==> src/rtl/uart_pkg.sv <==
// rtl/uart_pkg.sv - shared constants and FSM state types for the UART echo design
package uart_pkg;

    localparam int CLKS_PER_BIT_DEF = 2604;
    localparam int HALF_BIT_DEF     = CLKS_PER_BIT_DEF / 2;
    localparam int DATA_BITS        = 8;
    localparam int BIT_IDX_W        = 3;
    localparam int CNT_W            = 16;

    // Clocks of delay through the receive synchronizer; the receiver shortens
    // its end-of-stop wait by this much so the echo lines up with the bit grid.
    localparam int SYNC_LAT         = 2;

    typedef enum logic [2:0] {
        RX_IDLE,
        RX_START,
        RX_DATA,
        RX_STOP,
        RX_DONE
    } rx_state_e;

    typedef enum logic [1:0] {
        TX_IDLE,
        TX_START,
        TX_DATA,
        TX_STOP
    } tx_state_e;

endpackage

==> src/rtl/uart_rx.sv <==
// rtl/uart_rx.sv - 8N1 receiver with input synchronizer and framing flag
// Ports: clk_i/rst_ni clock and async active-low reset; rx_i raw serial line;
//        data_o received byte; valid_o one-cycle byte strobe; busy_o FSM not idle;
//        frame_err_o set by a bad stop bit, cleared by the next good frame.
module uart_rx
    import uart_pkg::*;
#(
    parameter int CLKS_PER_BIT = CLKS_PER_BIT_DEF
) (
    input  logic                 clk_i,
    input  logic                 rst_ni,
    input  logic                 rx_i,
    output logic [DATA_BITS-1:0] data_o,
    output logic                 valid_o,
    output logic                 busy_o,
    output logic                 frame_err_o
);
    localparam int HALF_BIT = CLKS_PER_BIT / 2;
    localparam logic [CNT_W-1:0] HALF_LAST = CNT_W'(HALF_BIT - 1);
    localparam logic [CNT_W-1:0] BIT_LAST  = CNT_W'(CLKS_PER_BIT - 1);
    localparam logic [CNT_W-1:0] DONE_LAST = CNT_W'(HALF_BIT - SYNC_LAT - 1);

    rx_state_e              state_q;
    logic                   meta_q;
    logic                   sync_q;
    logic                   prev_q;
    logic [CNT_W-1:0]       cnt_q;
    logic [BIT_IDX_W-1:0]   bit_q;
    logic [DATA_BITS-1:0]   shift_q;
    logic                   valid_q;
    logic                   err_q;

    always_ff @(posedge clk_i or negedge rst_ni) begin
        if (!rst_ni) begin
            meta_q  <= 1'b1;
            sync_q  <= 1'b1;
            prev_q  <= 1'b1;
            state_q <= RX_IDLE;
            cnt_q   <= '0;
            bit_q   <= '0;
            shift_q <= '0;
            valid_q <= 1'b0;
            err_q   <= 1'b0;
        end else begin
            meta_q  <= rx_i;
            sync_q  <= meta_q;
            prev_q  <= sync_q;
            valid_q <= 1'b0;
            cnt_q   <= cnt_q + 1'b1;
            case (state_q)
                RX_IDLE: begin
                    cnt_q <= '0;
                    // Edge, not level: after a framing error the line may still be low.
                    if (prev_q && !sync_q) begin
                        state_q <= RX_START;
                    end
                end
                RX_START: begin
                    if (cnt_q == HALF_LAST) begin
                        cnt_q   <= '0;
                        bit_q   <= '0;
                        state_q <= sync_q ? RX_IDLE : RX_DATA;
                    end
                end
                RX_DATA: begin
                    if (cnt_q == BIT_LAST) begin
                        cnt_q   <= '0;
                        shift_q <= {sync_q, shift_q[DATA_BITS-1:1]};
                        bit_q   <= bit_q + 1'b1;
                        if (bit_q == BIT_IDX_W'(DATA_BITS - 1)) begin
                            state_q <= RX_STOP;
                        end
                    end
                end
                RX_STOP: begin
                    if (cnt_q == BIT_LAST) begin
                        cnt_q <= '0;
                        if (sync_q) begin
                            state_q <= RX_DONE;
                        end else begin
                            err_q   <= 1'b1;
                            state_q <= RX_IDLE;
                        end
                    end
                end
                RX_DONE: begin
                    if (cnt_q == DONE_LAST) begin
                        valid_q <= 1'b1;
                        err_q   <= 1'b0;
                        state_q <= RX_IDLE;
                    end
                end
                default: state_q <= RX_IDLE;
            endcase
        end
    end

    assign data_o      = shift_q;
    assign valid_o     = valid_q;
    assign busy_o      = (state_q != RX_IDLE);
    assign frame_err_o = err_q;

endmodule

==> src/rtl/uart_tx.sv <==
// rtl/uart_tx.sv - 8N1 transmitter with registered line output
// Ports: clk_i/rst_ni clock and async active-low reset; start_i accept data_i
//        when idle; tx_o serial line (idles high); busy_o high from start bit
//        through the last stop-bit clock.
module uart_tx
    import uart_pkg::*;
#(
    parameter int CLKS_PER_BIT = CLKS_PER_BIT_DEF
) (
    input  logic                 clk_i,
    input  logic                 rst_ni,
    input  logic                 start_i,
    input  logic [DATA_BITS-1:0] data_i,
    output logic                 tx_o,
    output logic                 busy_o
);
    localparam logic [CNT_W-1:0] BIT_LAST = CNT_W'(CLKS_PER_BIT - 1);

    tx_state_e              state_q;
    logic [CNT_W-1:0]       cnt_q;
    logic [BIT_IDX_W-1:0]   bit_q;
    logic [DATA_BITS-1:0]   shift_q;
    logic                   tx_q;
    logic                   busy_q;

    always_ff @(posedge clk_i or negedge rst_ni) begin
        if (!rst_ni) begin
            state_q <= TX_IDLE;
            cnt_q   <= '0;
            bit_q   <= '0;
            shift_q <= '0;
            tx_q    <= 1'b1;
            busy_q  <= 1'b0;
        end else begin
            cnt_q <= cnt_q + 1'b1;
            case (state_q)
                TX_IDLE: begin
                    cnt_q <= '0;
                    if (start_i) begin
                        shift_q <= data_i;
                        tx_q    <= 1'b0;
                        busy_q  <= 1'b1;
                        state_q <= TX_START;
                    end
                end
                TX_START: begin
                    if (cnt_q == BIT_LAST) begin
                        cnt_q   <= '0;
                        bit_q   <= '0;
                        tx_q    <= shift_q[0];
                        shift_q <= {1'b0, shift_q[DATA_BITS-1:1]};
                        state_q <= TX_DATA;
                    end
                end
                TX_DATA: begin
                    if (cnt_q == BIT_LAST) begin
                        cnt_q <= '0;
                        bit_q <= bit_q + 1'b1;
                        if (bit_q == BIT_IDX_W'(DATA_BITS - 1)) begin
                            tx_q    <= 1'b1;
                            state_q <= TX_STOP;
                        end else begin
                            tx_q    <= shift_q[0];
                            shift_q <= {1'b0, shift_q[DATA_BITS-1:1]};
                        end
                    end
                end
                TX_STOP: begin
                    if (cnt_q == BIT_LAST) begin
                        busy_q  <= 1'b0;
                        state_q <= TX_IDLE;
                    end
                end
                default: state_q <= TX_IDLE;
            endcase
        end
    end

    assign tx_o   = tx_q;
    assign busy_o = busy_q;

endmodule

==> src/rtl/uart_echo_top.sv <==
// rtl/uart_echo_top.sv - UART loopback: echoes each good 8N1 byte, drives status LEDs
// Ports: CLK clock; RST_N async active-low reset; U_RX serial in; U_TX serial out;
//        RED_N receiver busy; GREEN_N transmitter busy; BLUE_N framing error (all active-low).
module uart_echo_top
    import uart_pkg::*;
#(
    parameter int CLKS_PER_BIT = CLKS_PER_BIT_DEF
) (
    input  logic CLK,
    input  logic RST_N,
    input  logic U_RX,
    output logic U_TX,
    output logic RED_N,
    output logic GREEN_N,
    output logic BLUE_N
);
    logic [DATA_BITS-1:0] rx_data;
    logic                 rx_valid;
    logic                 rx_busy;
    logic                 frame_err;
    logic                 waitflg;
    logic                 tx_start;
    logic [DATA_BITS-1:0] hold_q;
    logic                 hold_full_q;

    uart_rx #(.CLKS_PER_BIT(CLKS_PER_BIT)) u_rx (
        .clk_i       (CLK),
        .rst_ni      (RST_N),
        .rx_i        (U_RX),
        .data_o      (rx_data),
        .valid_o     (rx_valid),
        .busy_o      (rx_busy),
        .frame_err_o (frame_err)
    );

    assign tx_start = hold_full_q && !waitflg;

    // A byte arriving while the register is full is dropped unless the
    // transmitter drains the old one in the same cycle.
    always_ff @(posedge CLK or negedge RST_N) begin
        if (!RST_N) begin
            hold_q      <= '0;
            hold_full_q <= 1'b0;
        end else if (rx_valid && (!hold_full_q || tx_start)) begin
            hold_q      <= rx_data;
            hold_full_q <= 1'b1;
        end else if (tx_start) begin
            hold_full_q <= 1'b0;
        end
    end

    uart_tx #(.CLKS_PER_BIT(CLKS_PER_BIT)) u_tx (
        .clk_i   (CLK),
        .rst_ni  (RST_N),
        .start_i (tx_start),
        .data_i  (hold_q),
        .tx_o    (U_TX),
        .busy_o  (waitflg)
    );

    assign RED_N   = !rx_busy;
    assign GREEN_N = !waitflg;
    assign BLUE_N  = !frame_err;

endmodule

==> config.mk <==
export PLATFORM = ihp-sg13g2
export DESIGN_NAME = uart_echo_top
export DESIGN_NICKNAME = d
export VERILOG_FILES = /design/src/rtl/uart_pkg.sv /design/src/rtl/uart_rx.sv /design/src/rtl/uart_tx.sv /design/src/rtl/uart_echo_top.sv
export SDC_FILE = /design/constraint.sdc
export NUM_CORES = 1
export LEC_CHECK = 0
export BUFFER_PORTS_ARGS = -buffer_cell sg13g2_buf_2
export CAP_MARGIN = 5
export CORE_UTILIZATION = 27
export CTS_BUF_LIST = sg13g2_buf_8
export CTS_CLUSTER_DIAMETER = 60
export DETAILED_ROUTE_END_ITERATION = 10
export GPL_TIMING_DRIVEN = 1
export HOLD_SLACK_MARGIN = 0.1
export PLACE_DENSITY_LB_ADDON = 0.1
export SYNTH_ARGS = -nofsm -noshare
export SYNTH_HDL_FRONTEND = slang
export SYNTH_HIERARCHICAL = 1
export SYNTH_SLANG_ARGS = --single-unit
==> constraint.sdc <==
create_clock -name CLK -period 3.3 [get_ports CLK]
set_clock_uncertainty 0.2 [all_clocks]
set_input_delay 0.99 -clock CLK [delete_from_list [all_inputs] [get_ports CLK]]
set_output_delay 0.99 -clock CLK [all_outputs]
set_load 0.1 [all_outputs]
==> impl_metrics.ini, run 1 <==
[outcome]
status = complete, but fails checks
violations = max-fanout violations

[detailed_routing]
wl_per_cell_um = 24.2
top_layer = Metal4
drt_first_pass_iters = 4
viasPerCell = 6.23
drt_drc_violations_left = 0
dr_wl_metal4_um = 24
wl_metal3_um = 4460
totalWireLength_um = 9360
num_vias = 2406
drtIter0Drc = 75
ant_nets = 0
drt-metal2-wl_um = 4870

[clock_tree]
cts.clk_slew.worst_paths_ps = 30
cts_setup_buffers = 0
htreeDepth = 4
ctsResizeCount = 0
cts_sinks = 75
clockRootBuffer = buf_8
clkLatencyLatePin_ps = 220
cts_tree = done
cts_buffers = 17
clock_path_buffers = 2

[pwr]
power.density_nw_per_um2 = 277
p_leak_nw = 1050
clkPwrFrac_pct = 31.5
worst_ir_drop_vdd_mv = 3.17
swShare_pct = 15.3
pwr-share-seq_pct = 65.3
p_switching_mw = 0.302
combPwrFrac_pct = 3.2
intPower_mw = 1.67

[synthesis]
synthesis.nets = 348
synthCells = 345
synth_xor_area_share_pct = 6.89
synth.distinct_cells = 30
ys_warn_count = 5
yosys.area_share.simple_pct = 19.8
synth_area_per_cell_um2 = 18.9
synthMuxAreaShare_pct = 8.61
ys_seq_area_share_pct = 56.3
synth-seq-cells = 75
synth_comb_area_leader = simple AND/OR/NAND/NOR gates
synth_compound_area_share_pct = 4.91
synth_area_um2 = 6530

[floorplanning]
core_region_area_um2 = 23400
pin_count = 7
die_width_um = 191
die_area_um2 = 36300
nWellTaps = 0
die_h_um = 191
rows = 40
start_util_pct = 27.9

[sta]
final.setup.tns_ps = 0
hold_violations = 0
min_period_over_period_pct = 67.2
final-setup-viol-count = 0
slew_violations = 0
rsz0062_at_grt = no
drv_fanout = 1
fin_hold_ws_ps = 93.6
setup_ws_ps = 1080
worstMarginPinSlew_ps = 485
fin_crit_ps = 2220
timing.fmax_ghz = 0.451
maxSlewHeadroom_pct = 80.6

[final_layout]
final_common_cell = dfrbpq_1
drive_above_1_share_pct = 7.25
final_cell_mix = 75 x dfrbpq_1, 48 x nor2_1, 31 x mux2_1
diodes = 0
syn_to_final_growth_pct = 8.86
fin_nets = 386

[place]
gp_congestion = 0.445
post-place-ws_ps = 1130
port_buffers = 6
dp_hpwl_um = 6790

[critical_path]
worstSetupStartpointType = register
cp.arrival_ps = 1030
crit_type = reg2out
crit_fanout = 4
required_ps = 2110
worstSetupEndpointType = output port

[worst_hold_path]
hold_path.class = reg2reg

[global_route]
antenna_found_initial = 0
overflow = 0
grt_max_degree = 17
grt_pass1_wl_um = 15700
grt_pass1_vias = 2536
grt_use_total_pct = 3.81

[job]
cap_violations = 0
worst paths after layout:
check | slack [ps] | cells past startpoint | end | from
setup / recovery | 1080 | 6 | RED_N | u_rx/state_q[2]$_DFFE_PN0P_
hold / removal | 90 | 2 | u_rx/frame_err_o$_DFFE_PN0P_ | u_rx/frame_err_o$_DFFE_PN0P_
setup reg to reg | 1480 | 5 | u_tx/shift_q[4]$_DFFE_PN0P_ | u_tx/cnt_q[1]$_DFF_PN0_
min in group asynchronous | 820 | 1 | u_tx/cnt_q[2]$_DFF_PN0_ | RST_N
max in group asynchronous | 1390 | 4 | hold_q[4]$_DFFE_PN0P_ | RST_N
hold reg to reg | 90 | 2 | u_rx/frame_err_o$_DFFE_PN0P_ | u_rx/frame_err_o$_DFFE_PN0P_
timing repair:
action                                  CTS  global route
hold buffers                              3             0
hold endpoints to repair                  3             0
endpoints found under the setup margin    0             0
Yosys cell counts:
master	count	area share [%]
inv_1	23	1.9
buf_8	1	0.36
nand2_1	23	2.6
nor2b_1	3	0.42
nand2_2	2	0.33
or4_1	4	0.89
buf_2	1	0.14
nor4_2	2	0.67
or3_1	4	0.78
nand3b_1	4	0.78
a21o_1	3	0.58
and4_1	4	0.89
a22oi_1	6	1.0
or2_1	2	0.28
dfrbpq_1	75	56
buf_1	6	0.67
nor4_1	3	0.50
xor2_1	13	2.9
nor3_1	6	0.83
xnor2_1	18	4.0
mux2_1	31	8.6
nand2b_1	3	0.42
buf_4	2	0.44
and3_1	2	0.39
o21ai_1	15	2.1
nor2_1	48	5.3
nand3_1	16	2.2
nand4_1	11	1.8
and2_1	5	0.69
a21oi_1	9	1.3
cell type report:
cell class                 instances  area (µm²)
clock inverter                     5        27.2
timing repair buffer              29         256
clock buffer                      17         401
fill                            1554       16300
multi-input combinational        237        2630
inverter                          23         125
sequential                        75        3670
cell families after synthesis:
logic type | after synthesis
AO/OA/AOI/OAI | 33
multiplexers | 31
AND/OR/NAND/NOR | 142
buffers and inverters | 33
flip-flops | 75
XOR/XNOR | 31
registers in the layout (all words and copies together), names as in the netlist, 2 cells and up:
signal,cells
u_rx/cnt_q,16
u_rx/data_o,8
u_rx/state_q,3
u_tx/shift_q,8
u_tx/cnt_q,16
u_tx/bit_q,3
u_tx/state_q,2
hold_q,8
u_rx/bit_q,3
power by group through the flow:
stage,registers [mW],logic (mW),clock network (mW)
after CTS,1.29,0.0642,0.639
final,1.29,0.0626,0.621
after global placement,1.30,0.0630,0
after floorplan,1.29,0.0365,0
after global routing,1.29,0.0717,0.680
after detailed placement,1.30,0.0617,0
stage by stage:
stage               power, mW  area [µm²]  cells  util, %
finish                   1.97        7110    386     30.3
global route             2.04        7110    386     30.3
CTS                      1.99        7110    386     30.3
detailed placement       1.36        6630    361     28.3
global placement         1.36        6630    361     28.3
floorplan                1.33        6530    345        -
critical path, stage by stage (launching register included):
cell	delay (ps)
dfrbpq_1	190
nor2_1	130
inv_1	70
nor2_1	120
inv_1	60
inv_1	30
buf_2	210
routing by layer:
| metal | up-vias | track usage (%) |
|---|---|---|
| Metal2 | 1071 | 8.84 |
| Metal5 | - | 0 |
| Metal4 | 0 | 0 |
| Metal1 | 1323 | - |
| Metal3 | 12 | 6.61 |
(Power assumes the default switching activity.)
==> inputs of run 2 (changes only) <==
- clock period: 3.3 -> 2 ns (I/O delays scaled with it)
==> impl_metrics.ini, run 2 (synthesized netlist as in run 1, its figures left out) <==
[place]
gp_congestion = 0.442
post-place-ws_ps = 319
port_buffers = 6
dp_hpwl_um = 6990
placed_area_um2 = 6690

[final_layout]
fin_nets = 392
multi_input_area_um2 = 2630
drive_above_1_share_pct = 8.16
fillCellCount = 1539
diodes = 0
final_common_cell = dfrbpq_1
fin_area_um2 = 7170
top_regs = u_rx/cnt_q: 16 flops, u_tx/cnt_q: 16 flops
final_cell_mix = 75 x dfrbpq_1, 48 x nor2_1, 31 x mux2_1
fin_util_pct = 30.6
register_area_um2 = 3670
syn_to_final_growth_pct = 9.78

[global_route]
grt_pass1_vias = 2599
grt_max_degree = 17
gr-usage-metal2_pct = 9.51
antenna_found_initial = 0
grt_use_metal3_pct = 6.66
grt_use_total_pct = 3.97
top_usage_layer = Metal2
gr-usage-metal4_pct = 0
overflow = 0
grt_pass1_wl_um = 16100

[floorplanning]
nWellTaps = 0
die_width_um = 191
rows = 40
start_util_pct = 27.9
die_area_um2 = 36300
pin_count = 7
die_h_um = 191
core_region_area_um2 = 23400

[detailed_routing]
drtIter0Drc = 91
totalWireLength_um = 9790
wl_per_cell_um = 25.0
ant_nets = 0
drt_first_pass_iters = 4
drt_drc_violations_left = 0
viasPerCell = 6.16
num_vias = 2415

[sta]
worstMarginPinSlew_ps = 473
final.setup.tns_ps = 0
fin_crit_ps = 1850
maxSlewHeadroom_pct = 81.1
timing.fmax_ghz = 0.540
min_period_over_period_pct = 92.6
drv_fanout = 1
setup_ws_ps = 149
hold_violations = 0
final-setup-viol-count = 0
slew_violations = 0
rsz0062_at_grt = no

[outcome]
violations = max-fanout violations
status = complete, but fails checks

[clock_tree]
htreeDepth = 4
clockRootBuffer = buf_8
cts.clk_slew.worst_paths_ps = 30
clock_path_buffers = 2
clkLatencyLatePin_ps = 230
cts_sinks = 75
hold_buffers = 3
ctsResizeCount = 0
cts_buffers = 17
cts_setup_buffers = 0
cts_tree = done

[pwr]
power.density_nw_per_um2 = 455
power_mw = 3.26
worst_ir_drop_vdd_mv = 4.75
p_leak_nw = 1050

[critical_path]
rr_endpoint = u_rx/data_o[5]$_DFFE_PN0P_
required_ps = 1200
worstSetupEndpointType = output port
worstSetupStartpointType = register
crit_type = reg2out
crit_fanout = 4
rrSetupSlack_ps = 320
cp.arrival_ps = 1050
regToRegStartpoint = u_rx/cnt_q[6]$_DFF_PN0_
r2r_cells = 5

[worst_hold_path]
hold_path.class = reg2reg
holdPathStages = 1
min_from = u_rx/valid_o$_DFF_PN0_
hold_end = hold_full_q$_DFFE_PN0P_

[job]
cap_violations = 0
## run 2: final cells by class
cell class / instances / share of cell area (%)
sequential: 75 / 51.2
clock inverter: 5 / 0.380
inverter: 23 / 1.75
timing repair buffer: 35 / 4.40
multi-input combinational: 237 / 36.6
clock buffer: 17 / 5.59
## run 2: power breakdown
part           internal [mW]  switching, mW  total, mW
logic                 0.0415         0.0641      0.106
clock network          0.625          0.407       1.03
registers               2.09         0.0392       2.13
total                   2.75          0.510       3.26
## run 2: critical path: stages (launching register included)
cell,delay [ps]
dfrbpq_1,200
nor2_1,180
inv_1,80
nor2_1,80
inv_1,50
inv_1,30
buf_2,210
## run 2: layer usage
layer / wire length [µm] / vias to the layer above
Metal3: 4430 / 13
Metal5: 0 / -
Metal2: 5260 / 1075
Metal4: 100 / 0
Metal1: - / 1327
## run 2: worst max-delay path by stage
| stage | from | end | slack (ps) | cells after the start |
|---|---|---|---|---|
| after floorplan | u_rx/state_q[1]$_DFFE_PN0P_ | RED_N | 180 | 6 |
| after global placement | u_rx/cnt_q[6]$_DFF_PN0_ | u_rx/data_o[6]$_DFFE_PN0P_ | 340 | 5 |
| after detailed placement | u_rx/cnt_q[6]$_DFF_PN0_ | u_rx/data_o[6]$_DFFE_PN0P_ | 320 | 5 |
| after CTS | u_rx/state_q[2]$_DFFE_PN0P_ | RED_N | 110 | 6 |
| after global routing | u_rx/state_q[2]$_DFFE_PN0P_ | RED_N | 10 | 6 |
| final | u_rx/state_q[2]$_DFFE_PN0P_ | RED_N | 150 | 6 |
## run 2: per-stage QoR
stage          std cells  hold slack (ps)
2_1_floorplan        345            -16.4
4_1_cts              392              104
6_report             392             94.0
3_3_place_gp         367            -11.4
5_1_grt              392              117
3_5_place_dp         367            -15.8
